### config.mk
export PLATFORM = asap7
export DESIGN_NAME = code_lock_ctrl_flat
export DESIGN_NICKNAME = d
export VERILOG_FILES = /design/src/rtl/code_lock_pkg.sv /design/src/rtl/code_lock_ctrl_if.sv /design/src/rtl/lock_timer.sv /design/src/rtl/code_lock_ctrl.sv /design/src/flat_wrapper.sv
export SDC_FILE = /design/constraint.sdc
export NUM_CORES = 1
export LEC_CHECK = 0
export ABC_AREA = 1
export BUFFER_PORTS_ARGS = -buffer_cell BUFx2_ASAP7_75t_R
export CAP_MARGIN = 40
export CORE_UTILIZATION = 25
export CORNER = TC
export DETAILED_ROUTE_END_ITERATION = 7
export GPL_TIMING_DRIVEN = 0
export PLACE_DENSITY = 0.52
export SLEW_MARGIN = 20
export SYNTH_ARGS = -nofsm -noshare
export SYNTH_HDL_FRONTEND = slang
export SYNTH_SLANG_ARGS = --single-unit
### constraint.sdc
# times in ps, capacitances in fF
create_clock -name clk -period 320 [get_ports clk]
set_input_delay 32 -clock clk [delete_from_list [all_inputs] [get_ports clk]]
set_output_delay 32 -clock clk [all_outputs]
set_load 10 [all_outputs]
### src/rtl/code_lock_pkg.sv
// Shared types and constants for the code lock: state encoding, the factory code
// and width helpers used by the controller and its timer.
package code_lock_pkg;

  typedef enum logic [1:0] {
    ENTRY   = 2'd0,
    OPEN    = 2'd1,
    LOCKOUT = 2'd2,
    PROG    = 2'd3
  } lock_state_t;

  // Factory code 9,9,7,9 for 4-bit digits; first-entered digit sits in the MSBs.
  localparam int         DEF_DIGIT_W  = 4;
  localparam int         DEF_CODE_LEN = 4;
  localparam logic [DEF_CODE_LEN*DEF_DIGIT_W-1:0] DEF_CODE = 16'h9979;

  function automatic int max_int(input int a, input int b);
    return (a > b) ? a : b;
  endfunction

  function automatic int timer_width(input int unlock_cycles, input int lockout_cycles);
    return $clog2(max_int(unlock_cycles, lockout_cycles) + 1);
  endfunction

endpackage

### src/rtl/code_lock_ctrl_if.sv
// Keypad-side bundle of the code lock: digit strobes in, lock status out.
// master = keypad/debouncer side, slave = lock controller.
interface code_lock_ctrl_if #(
  parameter int DIGIT_W = 4,
  parameter int FC_W    = 2,
  parameter int PR_W    = 3
);
  logic               enter;
  logic [DIGIT_W-1:0] digit;
  logic               clear;
  logic               prog_en;
  logic               unlocked;
  logic               locked_out;
  logic [FC_W-1:0]    fail_count;
  logic [PR_W-1:0]    progress;

  modport master (
    output enter, digit, clear, prog_en,
    input  unlocked, locked_out, fail_count, progress
  );

  modport slave (
    input  enter, digit, clear, prog_en,
    output unlocked, locked_out, fail_count, progress
  );
endinterface

### src/rtl/lock_timer.sv
// Loadable down-counter shared by the OPEN and LOCKOUT dwell times.
// expired pulses for one cycle while running on the last count; load wins over run.
module lock_timer #(
  parameter int W = 10
) (
  input  logic         clk,
  input  logic         reset,
  input  logic         load,
  input  logic [W-1:0] load_val,
  input  logic         run,
  output logic         expired
);

  logic [W-1:0] r_cnt;

  always_ff @(posedge clk or posedge reset) begin
    if (reset) begin
      r_cnt <= '0;
    end else if (load) begin
      r_cnt <= load_val;
    end else if (run && (r_cnt != '0)) begin
      r_cnt <= r_cnt - 1'b1;
    end
  end

  // Firing on count 1 makes the owning state last exactly load_val cycles.
  assign expired = run && (r_cnt == W'(1));

endmodule

### src/rtl/code_lock_ctrl.sv
// Digit-code lock: full-sequence compare, timed relock and failed-attempt lockout.
// Code reprogramming while OPEN exists only when CODE_LOCK_PROG_EN is defined.
module code_lock_ctrl
  import code_lock_pkg::*;
#(
  parameter int DIGIT_W        = 4,
  parameter int CODE_LEN       = 4,
  parameter int MAX_TRIES      = 3,
  parameter int UNLOCK_CYCLES  = 500,
  parameter int LOCKOUT_CYCLES = 1000,
  parameter logic [CODE_LEN*DIGIT_W-1:0] DEFAULT_CODE = DEF_CODE
) (
  input logic             clk,
  input logic             reset,
  code_lock_ctrl_if.slave bus
);

  localparam int CODE_W = CODE_LEN * DIGIT_W;
  localparam int FC_W   = $clog2(MAX_TRIES + 1);
  localparam int PR_W   = $clog2(CODE_LEN + 1);
  localparam int TMR_W  = timer_width(UNLOCK_CYCLES, LOCKOUT_CYCLES);
  localparam logic [PR_W-1:0] LAST = PR_W'(CODE_LEN - 1);

  lock_state_t         r_state, w_state_nxt;
  logic [PR_W-1:0]     r_progress, w_progress_nxt;
  logic                r_mismatch, w_mismatch_nxt;
  logic [FC_W-1:0]     r_fail, w_fail_nxt;
  logic                r_unlocked, r_locked_out;
  logic                w_unlocked_d, w_locked_out_d;
  logic                w_tmr_load, w_tmr_run, w_expired;
  logic [TMR_W-1:0]    w_tmr_val;
  logic [CODE_W-1:0]   w_code;
  logic [DIGIT_W-1:0]  w_exp_digit;
  logic                w_digit_ok;

`ifdef CODE_LOCK_PROG_EN
  logic [CODE_W-1:0]   r_code, w_code_nxt;
  logic [CODE_W-1:0]   r_shadow, w_shadow_nxt;
  logic [CODE_W-1:0]   w_shift;

  assign w_code  = r_code;
  assign w_shift = CODE_W'({r_shadow, bus.digit});
`else
  logic                w_unused;

  assign w_code   = DEFAULT_CODE;
  assign w_unused = bus.prog_en;
`endif

  // Code digit expected at the current position.
  always_comb begin
    w_exp_digit = '0;
    for (int i = 0; i < CODE_LEN; i++) begin
      if (r_progress == PR_W'(i)) w_exp_digit = w_code[(CODE_LEN-1-i)*DIGIT_W +: DIGIT_W];
    end
  end
  assign w_digit_ok = (bus.digit == w_exp_digit);

  always_ff @(posedge clk or posedge reset) begin
    if (reset) begin
      r_state      <= ENTRY;
      r_progress   <= '0;
      r_mismatch   <= 1'b0;
      r_fail       <= '0;
      r_unlocked   <= 1'b0;
      r_locked_out <= 1'b0;
`ifdef CODE_LOCK_PROG_EN
      r_code       <= DEFAULT_CODE;
      r_shadow     <= '0;
`endif
    end else begin
      r_state      <= w_state_nxt;
      r_progress   <= w_progress_nxt;
      r_mismatch   <= w_mismatch_nxt;
      r_fail       <= w_fail_nxt;
      r_unlocked   <= w_unlocked_d;
      r_locked_out <= w_locked_out_d;
`ifdef CODE_LOCK_PROG_EN
      r_code       <= w_code_nxt;
      r_shadow     <= w_shadow_nxt;
`endif
    end
  end

  always_comb begin
    w_state_nxt    = r_state;
    w_progress_nxt = r_progress;
    w_mismatch_nxt = r_mismatch;
    w_fail_nxt     = r_fail;
`ifdef CODE_LOCK_PROG_EN
    w_code_nxt     = r_code;
    w_shadow_nxt   = r_shadow;
`endif
    case (r_state)
      ENTRY: begin
        if (bus.clear) begin
          w_progress_nxt = '0;
          w_mismatch_nxt = 1'b0;
        end else if (bus.enter) begin
          if (r_progress == LAST) begin
            w_progress_nxt = '0;
            w_mismatch_nxt = 1'b0;
            if (!r_mismatch && w_digit_ok) begin
              w_state_nxt = OPEN;
              w_fail_nxt  = '0;
            end else begin
              w_fail_nxt = r_fail + 1'b1;
              if (w_fail_nxt == FC_W'(MAX_TRIES)) w_state_nxt = LOCKOUT;
            end
          end else begin
            w_progress_nxt = r_progress + 1'b1;
            w_mismatch_nxt = r_mismatch | !w_digit_ok;
          end
        end
      end
      OPEN: begin
        if (bus.clear) begin
          w_state_nxt = ENTRY;
`ifdef CODE_LOCK_PROG_EN
        end else if (bus.enter && bus.prog_en) begin
          // The strobe that leaves OPEN is already the first new digit.
          w_shadow_nxt = w_shift;
          if (r_progress == LAST) begin
            w_code_nxt     = w_shift;
            w_state_nxt    = ENTRY;
            w_progress_nxt = '0;
          end else begin
            w_state_nxt    = PROG;
            w_progress_nxt = r_progress + 1'b1;
          end
`endif
        end else if (w_expired) begin
          w_state_nxt = ENTRY;
        end
      end
      LOCKOUT: begin
        if (w_expired) begin
          w_state_nxt = ENTRY;
          w_fail_nxt  = '0;
        end
      end
      PROG: begin
`ifdef CODE_LOCK_PROG_EN
        if (bus.clear) begin
          w_state_nxt    = ENTRY;
          w_progress_nxt = '0;
        end else if (bus.enter) begin
          w_shadow_nxt = w_shift;
          if (r_progress == LAST) begin
            w_code_nxt     = w_shift;
            w_state_nxt    = ENTRY;
            w_progress_nxt = '0;
          end else begin
            w_progress_nxt = r_progress + 1'b1;
          end
        end
`else
        w_state_nxt    = ENTRY;
        w_progress_nxt = '0;
`endif
      end
      default: w_state_nxt = ENTRY;
    endcase
  end

  // Status is registered from the next state so it moves with the state register.
  always_comb begin
    w_unlocked_d   = (w_state_nxt == OPEN);
    w_locked_out_d = (w_state_nxt == LOCKOUT);
    w_tmr_load     = (w_state_nxt != r_state) && (w_unlocked_d || w_locked_out_d);
    w_tmr_val      = w_unlocked_d ? TMR_W'(UNLOCK_CYCLES) : TMR_W'(LOCKOUT_CYCLES);
    w_tmr_run      = (r_state == OPEN) || (r_state == LOCKOUT);
  end

  lock_timer #(.W(TMR_W)) u_timer (
    .clk      (clk),
    .reset    (reset),
    .load     (w_tmr_load),
    .load_val (w_tmr_val),
    .run      (w_tmr_run),
    .expired  (w_expired)
  );

  assign bus.unlocked   = r_unlocked;
  assign bus.locked_out = r_locked_out;
  assign bus.fail_count = r_fail;
  assign bus.progress   = r_progress;

endmodule

### src/flat_wrapper.sv
// flat-port wrapper written by rule: the top's interface ports become plain ports
module code_lock_ctrl_flat import code_lock_pkg::*;
#(
  parameter int DIGIT_W        = 4,
  parameter int CODE_LEN       = 4,
  parameter int MAX_TRIES      = 3,
  parameter int UNLOCK_CYCLES  = 500,
  parameter int LOCKOUT_CYCLES = 1000,
  parameter logic [CODE_LEN*DIGIT_W-1:0] DEFAULT_CODE = DEF_CODE
)
  (clk, reset, bus_enter, bus_digit, bus_clear, bus_prog_en, bus_unlocked, bus_locked_out, bus_fail_count, bus_progress);
  code_lock_ctrl_if #(.DIGIT_W(DIGIT_W), .FC_W(($clog2(MAX_TRIES + 1))), .PR_W(($clog2(CODE_LEN + 1)))) bus_i ();
  input logic clk;
  input logic reset;
  input wire logic [$bits(bus_i.enter)-1:0] bus_enter;
  input wire logic [$bits(bus_i.digit)-1:0] bus_digit;
  input wire logic [$bits(bus_i.clear)-1:0] bus_clear;
  input wire logic [$bits(bus_i.prog_en)-1:0] bus_prog_en;
  output wire logic [$bits(bus_i.unlocked)-1:0] bus_unlocked;
  output wire logic [$bits(bus_i.locked_out)-1:0] bus_locked_out;
  output wire logic [$bits(bus_i.fail_count)-1:0] bus_fail_count;
  output wire logic [$bits(bus_i.progress)-1:0] bus_progress;
  assign bus_i.enter = bus_enter;
  assign bus_i.digit = bus_digit;
  assign bus_i.clear = bus_clear;
  assign bus_i.prog_en = bus_prog_en;
  assign bus_unlocked = bus_i.unlocked;
  assign bus_locked_out = bus_i.locked_out;
  assign bus_fail_count = bus_i.fail_count;
  assign bus_progress = bus_i.progress;
  code_lock_ctrl #(.DIGIT_W(DIGIT_W), .CODE_LEN(CODE_LEN), .MAX_TRIES(MAX_TRIES), .UNLOCK_CYCLES(UNLOCK_CYCLES), .LOCKOUT_CYCLES(LOCKOUT_CYCLES), .DEFAULT_CODE(DEFAULT_CODE)) u_core (.clk(clk), .reset(reset), .bus(bus_i));
endmodule
### asap7_excerpts/config.mk
# Excerpt of asap7/config.mk
# A value set with ?= is a default, which the design's own settings replace.
export DONT_USE_CELLS          = *x1p*_ASAP7* *xp*_ASAP7*
export DONT_USE_CELLS          += SDF* ICG*
export IO_PLACER_H             ?= M4
export IO_PLACER_V             ?= M5
export PLACE_DENSITY ?= 0.60
export MIN_ROUTING_LAYER       ?= M2
export MIN_CLK_ROUTING_LAYER   ?= M4
export MAX_ROUTING_LAYER       ?= M7
### asap7_excerpts/tech.lef
# Excerpt of asap7/lef/asap7_tech_1x_201209.lef
LAYER M2
  TYPE ROUTING ;
  DIRECTION HORIZONTAL ;
  WIDTH 0.018 ;
  PITCH 0.045 0.036 ;
END M2
LAYER M3
  TYPE ROUTING ;
  DIRECTION VERTICAL ;
  PITCH 0.036 ;
  WIDTH 0.018 ;
END M3
LAYER M4
  TYPE ROUTING ;
  DIRECTION HORIZONTAL ;
  PITCH 0.048 ;
  WIDTH 0.024 ;
END M4
LAYER M5
  TYPE ROUTING ;
  DIRECTION VERTICAL ;
  PITCH 0.048 ;
  WIDTH 0.024 ;
END M5
LAYER M6
  TYPE ROUTING ;
  DIRECTION HORIZONTAL ;
  PITCH 0.064 ;
  WIDTH 0.032 ;
END M6
LAYER M7
  TYPE ROUTING ;
  DIRECTION VERTICAL ;
  PITCH 0.064 ;
  WIDTH 0.032 ;
  TYPE ROUTING ;
  DIRECTION VERTICAL ;
END M7
# Excerpt of asap7/lef/asap7sc7p5t_28_R_1x_220121a.lef
SITE asap7sc7p5t
  CLASS CORE ;
  SIZE 0.054 BY 0.270 ;
END asap7sc7p5t
### asap7_excerpts/setRC.tcl
# Excerpt of asap7/setRC.tcl
# kohm/um and fF/um, for estimates until the routed wires are extracted.
set_layer_rc -layer M2 -resistance 4.62311E-02 -capacitance 1.84542E-01
set_layer_rc -layer M3 -resistance 3.63251E-02 -capacitance 1.53955E-01
set_layer_rc -layer M4 -resistance 2.03083E-02 -capacitance 1.89434E-01
set_layer_rc -layer M5 -resistance 1.93005E-02 -capacitance 1.71593E-01
set_layer_rc -layer M6 -resistance 1.18619E-02 -capacitance 1.76146E-01
set_layer_rc -layer M7 -resistance 1.25311E-02 -capacitance 1.47030E-01
set_wire_rc -signal -resistance 3.23151E-02 -capacitance 1.73323E-01
set_wire_rc -clock -resistance 5.13971E-02 -capacitance 1.44549E-01
### asap7_excerpts/cells.lib
/* An excerpt, not the whole library; the values are those that the flow read. It holds, for a
   selection of cell families, the type with the most total area after synthesis. Some cells of the
   worst setup path after synthesis are included. Some of that path's arcs have their delay table,
   with only the index points near the path's slews and loads. The other tables are samples, cut to
   their first index points. All files have the units and conditions of the first. Other cells,
   attributes and tables are omitted. */
/* asap7/lib/NLDM/asap7sc7p5t_AO_RVT_TT_nldm_211120.lib.gz */
library (asap7sc7p5t_AO_RVT_TT_nldm_211120) {
  delay_model : table_lookup;
  capacitive_load_unit (1,ff);
  leakage_power_unit : "1pW";
  time_unit : "1ps";
  voltage_unit : "1V";
  nom_temperature : 25;
  nom_voltage : 0.7;
  operating_conditions (PVT_0P7V_25C) {
    process : 1;
    temperature : 25;
    voltage : 0.7;
  }
  lu_table_template (delay_template_7x7_x1) {
    variable_1 : input_net_transition;
    variable_2 : total_output_net_capacitance;
  }
  cell (AOI21x1_ASAP7_75t_R) {
    area : 0.11664;
    pin (Y) {
      direction : output;
      function : "(!A1 * !B) + (!A2 * !B)";
      timing () {
        related_pin : "A2";
        timing_sense : negative_unate;
        timing_type : combinational;
        cell_rise (delay_template_7x7_x1) {
          index_1 ("10, 20, 40");
          index_2 ("0.36, 0.72, 1.44");
          values ( \
            "10.205, 11.6247, 14.4887", \
            "12.4691, 14.1163, 17.1697", \
            "15.6743, 17.6764, 21.3561" \
          );
        }
      }
    }
    pin (A1) {
      direction : input;
      capacitance : 1.11252;
      rise_capacitance : 1.09883;
      fall_capacitance : 1.11252;
    }
    pin (A2) {
      direction : input;
      capacitance : 0.963289;
      rise_capacitance : 0.963289;
      fall_capacitance : 0.962465;
    }
    pin (B) {
      direction : input;
      capacitance : 1.13437;
      rise_capacitance : 1.13437;
      fall_capacitance : 1.1324;
    }
  }
}
/* asap7/lib/NLDM/asap7sc7p5t_INVBUF_RVT_TT_nldm_220122.lib.gz */
library (asap7sc7p5t_INVBUF_RVT_TT_nldm_211120) {
  lu_table_template (delay_template_7x7_x1) {
    variable_1 : input_net_transition;
    variable_2 : total_output_net_capacitance;
  }
  cell (INVx1_ASAP7_75t_R) {
    area : 0.04374;
    pin (Y) {
      direction : output;
      function : "!A";
      timing () {
        related_pin : "A";
        timing_sense : negative_unate;
        timing_type : combinational;
        cell_rise (delay_template_7x7_x1) {
          index_1 ("10, 20, 40, 80");
          index_2 ("1.44, 2.88");
          values ( \
            "11.6159, 17.3129", \
            "15.2686, 21.1646", \
            "20.6986, 28.2361", \
            "28.1233, 38.7407" \
          );
        }
      }
    }
    pin (A) {
      direction : input;
      capacitance : 0.619928;
      rise_capacitance : 0.619928;
      fall_capacitance : 0.619647;
    }
  }
}
/* asap7/lib/NLDM/asap7sc7p5t_OA_RVT_TT_nldm_211120.lib.gz */
library (asap7sc7p5t_OA_RVT_TT_nldm_211120) {
  lu_table_template (delay_template_7x7_x1) {
    variable_1 : input_net_transition;
    variable_2 : total_output_net_capacitance;
  }
  cell (OAI21x1_ASAP7_75t_R) {
    area : 0.11664;
    leakage_power () {
      value : 140.085;
    }
    pin (Y) {
      direction : output;
      function : "(!A1 * !A2) + (!B)";
      timing () {
        related_pin : "A2";
        timing_sense : negative_unate;
        timing_type : combinational;
        cell_rise (delay_template_7x7_x1) {
          index_1 ("10, 20, 40");
          index_2 ("0.72, 1.44, 2.88");
          values ( \
            "11.6909, 14.5349, 20.1832", \
            "14.1583, 17.2087, 22.8561", \
            "17.7709, 21.4119, 27.9083" \
          );
        }
      }
    }
    pin (A1) {
      direction : input;
      capacitance : 1.1124;
      rise_capacitance : 1.1124;
      fall_capacitance : 1.09705;
    }
    pin (A2) {
      direction : input;
      capacitance : 0.952497;
      rise_capacitance : 0.952497;
      fall_capacitance : 0.952422;
    }
    pin (B) {
      direction : input;
      capacitance : 1.25069;
      rise_capacitance : 1.24855;
      fall_capacitance : 1.25069;
    }
  }
}
/* asap7/lib/NLDM/asap7sc7p5t_SEQ_RVT_TT_nldm_220123.lib */
library (asap7sc7p5t_SEQ_RVT_TT_nldm_220123) {
  lu_table_template (delay_template_7x7) {
    variable_1 : input_net_transition;
    variable_2 : total_output_net_capacitance;
  }
  power_lut_template (passive_power_template_7x1) {
    variable_1 : input_transition_time;
  }
  cell (DFFASRHQNx1_ASAP7_75t_R) {
    area : 0.37908;
    leakage_power () {
      value : 288.555;
    }
    pin (QN) {
      direction : output;
      function : "IQN";
      timing () {
        related_pin : "CLK";
        timing_sense : non_unate;
        timing_type : rising_edge;
        cell_fall (delay_template_7x7) {
          index_1 ("5, 10, 20");
          index_2 ("2.88, 5.76, 11.52");
          values ( \
            "67.2161, 80.6453, 102.26", \
            "68.9454, 82.3745, 103.994", \
            "72.3062, 85.7377, 107.359" \
          );
        }
      }
    }
    pin (CLK) {
      direction : input;
      capacitance : 0.462899;
      rise_capacitance : 0.462899;
      fall_capacitance : 0.461096;
      internal_power () {
        when : "(!D * !RESETN * !SETN * !QN)";
        rise_power (passive_power_template_7x1) {
          index_1 ("5, 10, 20");
          values ( \
            "0.267014, 0.264108, 0.259228" \
          );
        }
      }
    }
    pin (D) {
      direction : input;
      capacitance : 0.561679;
      rise_capacitance : 0.561679;
      fall_capacitance : 0.558755;
    }
    pin (RESETN) {
      direction : input;
      capacitance : 0.73979;
      rise_capacitance : 0.73979;
      fall_capacitance : 0.737324;
    }
    pin (SETN) {
      direction : input;
      capacitance : 1.07945;
      rise_capacitance : 1.07724;
      fall_capacitance : 1.07945;
    }
    ff (IQN,IQNN) {
      clear : "!SETN";
      clocked_on : "CLK";
      next_state : "!D";
      preset : "!RESETN";
    }
  }
}
/* asap7/lib/NLDM/asap7sc7p5t_SIMPLE_RVT_TT_nldm_211120.lib.gz */
library (asap7sc7p5t_SIMPLE_RVT_TT_nldm_211120) {
  lu_table_template (delay_template_7x7_x1) {
    variable_1 : input_net_transition;
    variable_2 : total_output_net_capacitance;
  }
  cell (NOR2x1_ASAP7_75t_R) {
    area : 0.08748;
    leakage_power () {
      value : 82.0628;
    }
    pin (Y) {
      direction : output;
      function : "(!A * !B)";
      timing () {
        related_pin : "A";
        timing_sense : negative_unate;
        timing_type : combinational;
        cell_fall (delay_template_7x7_x1) {
          index_1 ("10, 20, 40, 80");
          index_2 ("1.44, 2.88");
          values ( \
            "12.9493, 17.715", \
            "16.4268, 21.2972", \
            "21.9899, 28.065", \
            "29.4085, 37.7984" \
          );
        }
      }
    }
    pin (A) {
      direction : input;
      capacitance : 1.00136;
      rise_capacitance : 0.963743;
      fall_capacitance : 1.00136;
    }
    pin (B) {
      direction : input;
      capacitance : 1.01718;
      rise_capacitance : 1.01718;
      fall_capacitance : 1.01471;
    }
  }
  cell (OR3x1_ASAP7_75t_R) {
    area : 0.08748;
    pin (Y) {
      direction : output;
      function : "(A) + (B) + (C)";
      timing () {
        related_pin : "A";
        timing_sense : positive_unate;
        timing_type : combinational;
        cell_fall (delay_template_7x7_x1) {
          index_1 ("10, 20, 40");
          index_2 ("0.72, 1.44");
          values ( \
            "26.7856, 30.3813", \
            "29.6559, 33.2429", \
            "35.1281, 38.7962" \
          );
        }
      }
    }
    pin (A) {
      direction : input;
      capacitance : 0.591509;
      rise_capacitance : 0.591509;
      fall_capacitance : 0.589412;
    }
    pin (B) {
      direction : input;
      capacitance : 0.553062;
      rise_capacitance : 0.541743;
      fall_capacitance : 0.553062;
    }
    pin (C) {
      direction : input;
      capacitance : 0.553348;
      rise_capacitance : 0.540973;
      fall_capacitance : 0.553348;
    }
  }
}
# Cells and area after synthesis, for the excerpt's cell types
[synth_cells_by_type]
columns = ["cell", "n", "total_area_um2"]
rows = [
  ["DFFASRHQNx1", 18, 6.823],
  ["OAI21x1", 13, 1.516],
  ["NOR2x1", 16, 1.400],
  ["INVx1", 22, 0.962],
  ["AOI21x1", 7, 0.816],
  ["OR3x1", 4, 0.350],
  ["types not in the excerpt (23)", 66, 8.092],
  ["total", 146, 19.960],
]

# Worst setup path after synthesis, arc by arc
# OpenSTA, ideal clock, no wires.
[synth_path_start]
kind = "register to register"
launch_clock_arrival_ps = 0.0
[synth_path_arcs]
columns = ["cell", "arc", "edges", "input_slew_ps", "fanout", "output_load_fF", "cell_delay_ps", "out_arrival_ps"]
rows = [
  ["DFFASRHQNx1", "CLK to QN", "rise to fall", 0.0, 5, 4.63, 73.7, 73.7],
  ["INVx2", "A to Y", "fall to rise", 49.3, 4, 12.15, 44.2, 117.8],
  ["NOR2x1", "B to Y", "rise to fall", 60.5, 1, 0.96, 19.5, 137.3],
  ["AOI21x1", "A2 to Y", "fall to rise", 20.4, 1, 0.95, 15.2, 152.5],
  ["OAI21x1", "A2 to Y", "rise to fall", 17.3, 3, 3.67, 19.5, 171.9],
  ["INVx1", "A to Y", "fall to rise", 28.7, 2, 2.08, 20.5, 192.5],
  ["NOR2x1", "A to Y", "rise to fall", 25.1, 3, 2.25, 20.7, 213.2],
  ["OR3x1", "A to Y", "fall to fall", 23.5, 1, 0.95, 31.8, 245.0],
  ["OAI21x1", "A2 to Y", "fall to rise", 14.3, 1, 0.56, 12.1, 257.1],
]
[synth_capture]
arrival_ps = 257.1
required_time_ps = 297.2
slack_ps = 40.1

==> flow_metrics.tcl <==
set metrics [dict create \
    async_flop_share 1.000 \
    max-slew-margin-rel 0.5025 \
    postCtsHoldBufs 0 \
    cts_setup_buffers 0 \
    peakVddDrop_v 0.003423 \
    ys_ff_latch 18 \
    drt-vias-per-instance 4.996 \
    grt.total_usage 0.03511 \
    period_needed_ps 281.5 \
    fin_tns_setup_ps 0 \
    grt_pass1_vias 1170 \
    p_leak_nw 15.99 \
    numCtsBuffers 3 \
    seq_area_frac_synth 0.3419 \
    clkSinkCount 18 \
    grt_max_degree 19 \
    drt-initial-drc-count 7 \
    path_clk_slew_ps 33 \
    vias 1224 \
    cts_tree "done" \
    setup_violations 0 \
    start_kind "flop" \
    finalNonFillerCells 245 \
    power.density_mw_per_mm2 18370 \
    clkLatencyLatePin_ps 47 \
    critPathBufInv 0 \
    gp_congestion 0.5089 \
    syn_area_um2 19.96 \
    path_max_fanout 6 \
    die_w_um 10.94 \
    critical_path.top_delay_family "simple AND/OR/NAND/NOR gates" \
    die_area_um2 119.6 \
    cp.arrival_ps 316 \
    yosys_warnings 1 \
    hold_path.class "in2reg" \
    cts_resized 0 \
    worst_slew_pin_slew_ps 159.2 \
    ys.flop_type "DFFASRHQNx1" \
    coreArea_um2 76.52 \
    ys_types 29 \
    finalClockSkew_ps 4.305 \
    worst_slack_ps 38.47 \
    ioPinCount 16 \
    status "complete, no violations" \
    finalNetCount 191 \
    synth_top_area_share 0.3419 \
    grt_setup_unrepaired "false" \
    wl_um 324 \
    antennaDiodeCount 0 \
    fin_area_um2 23.98 \
    post-dp-hpwl_um 268.5 \
    fmax_mhz 3552 \
    drive_above_1_share 0.3315 \
    hold_viol 0 \
    cts_root_buf "BUFx2" \
    port_buffers 14 \
    drv_cap 0 \
    synth_most_common_cell "INVx1" \
    first_pass_iters 2 \
    ant_nets 0 \
    wl_per_cell_um 1.322 \
    synth_top_area_cell "DFFASRHQNx1" \
    worst_path_largest_cell_delay_ps 78 \
    syn_area_per_cell_um2 0.1367 \
    cts_buffer_depth 2 \
    drc 0 \
    crit_path_frequent_cell "AND2x4" \
    dp_cells 241 \
    grt-ovfl-total 0 \
    grt_pass1_wl_um 547 \
    die_h_um 10.94 \
    end_kind "flop" \
    synth_area_leaders "DFFASRHQNx1 34%, OAI21x1 7.6%, NOR2x1 7.0%, INVx1 4.8%, AOI21x1 4.1%" \
    cp_slowest_cell "DFFASRHQNx1" \
    min_period_over_period 0.8798 \
    start_util 0.2609 \
    syn2layout_area_growth_pct 20.16 \
    placed_cell_area_um2 23.59 \
    h-tree-depth 1 \
    worstPathCellList "AND2x2 > AND2x4 > NAND2x2 > OAI21x1 > NOR2x1 > XOR2x2 > AND2x4" \
    dp_slack_ps 40.40 \
    critPathKind "reg2reg" \
    drv_slew 0 \
    critPathRequiredTime_ps 355 \
    num_rows 32 \
    post_synth_inst_count 146 \
    yosys-top-cells-count "22 x INVx1, 18 x DFFASRHQNx1, 16 x NOR2x1" \
]
-- state kept, by name, summed over array words and instances, names as in the netlist --
name                   cells
u_core.u_timer.r_cnt      10
u_core.bus.progress        3
u_core.r_mismatch          1
u_core.bus.locked_out      1
u_core.bus.fail_count      2
u_core.bus.unlocked        1
-- cells in the final DEF, fill, tap and decap left out, drive strengths merged --
master	instances
INV	27
BUF	19
NOR2	19
DFFASRHQN	18
TIEHI	18
OAI21	13
NAND2	13
AND2	11
AOI21	7
NAND3	7
XOR2	6
OR3	5
AO21	5
OA21	4
XNOR2	3
NOR3	2
AOI22	2
OR2	1
OAI22	1
-- cell families after synthesis --
family                 Yosys count  synth area share
buffers and inverters           28           0.07305
other                            1          0.002191
XOR/XNOR                         9           0.07305
AND/OR/NAND/NOR                 58            0.3272
AO/OA/AOI/OAI                   32            0.1826
flip-flops                      18            0.3419
-- final timing paths --
check                                        startpoint                      end  slack, ps  cells after the start
worst max-delay path            u_core.u_timer.r_cnt[4]  u_core.u_timer.r_cnt[1]         38                      7
worst min-delay path                          bus_clear      u_core.bus.unlocked         13                      3
worst max register to register  u_core.u_timer.r_cnt[4]  u_core.u_timer.r_cnt[1]         38                      7
worst min register to register  u_core.u_timer.r_cnt[9]  u_core.u_timer.r_cnt[9]         58                      1
max in group asynchronous                         reset        u_core.r_mismatch        272                      2
min in group asynchronous                         reset   u_core.bus.progress[0]         19                      2
-- power breakdown --
group | internal (W) | total, W | switching (W) | leakage, nW
Sequential | 0.000102 | 0.000135 | 0.0000328 | 3.12
Combinational | 0.000107 | 0.000264 | 0.000157 | 12.4
Clock | 0.0000201 | 0.0000417 | 0.0000215 | 0.443
Total | 0.000230 | 0.000441 | 0.000211 | 16.0
-- through the flow --
step	total power [W]	utilization	hold slack, ps
3_3_place_gp	0.0004031	0.3083	59.97
4_1_cts	0.0004462	0.3135	11.91
6_report	0.0004407	0.3135	12.54
2_1_floorplan	0.0003720	-	44.16
5_1_grt	0.0004597	0.3135	11.38
3_5_place_dp	0.0004048	0.3083	60.57
-- routing by layer --
layer	vias up	GRT usage	routed length, um
M7	-	0	0
M4	10	0.01363	13
M2	683	0.07976	140
M5	0	0.006211	6
M3	26	0.07059	164
M6	0	0	0
M1	505	-	-
-- worst min-delay path, delay by kind of cell --
family | cells | cell delay [ps]
AO/OA/AOI/OAI | 1 | 9
buffers and inverters | 1 | 17
AND/OR/NAND/NOR | 1 | 19
-- cell type report --
class                           count  area (um2)
Sequential cell                    18       6.823
Fill cell                         374       52.53
Timing Repair Buffer               14       1.021
Clock buffer                        4      0.3937
Tap cell                           64       1.866
Multi-Input combinational cell     99       11.63
Buffer                              1      0.1458
Tie cell                           18      0.7873
Inverter                           27       1.312
No activity file was read; power rests on OpenSTA's default activity.
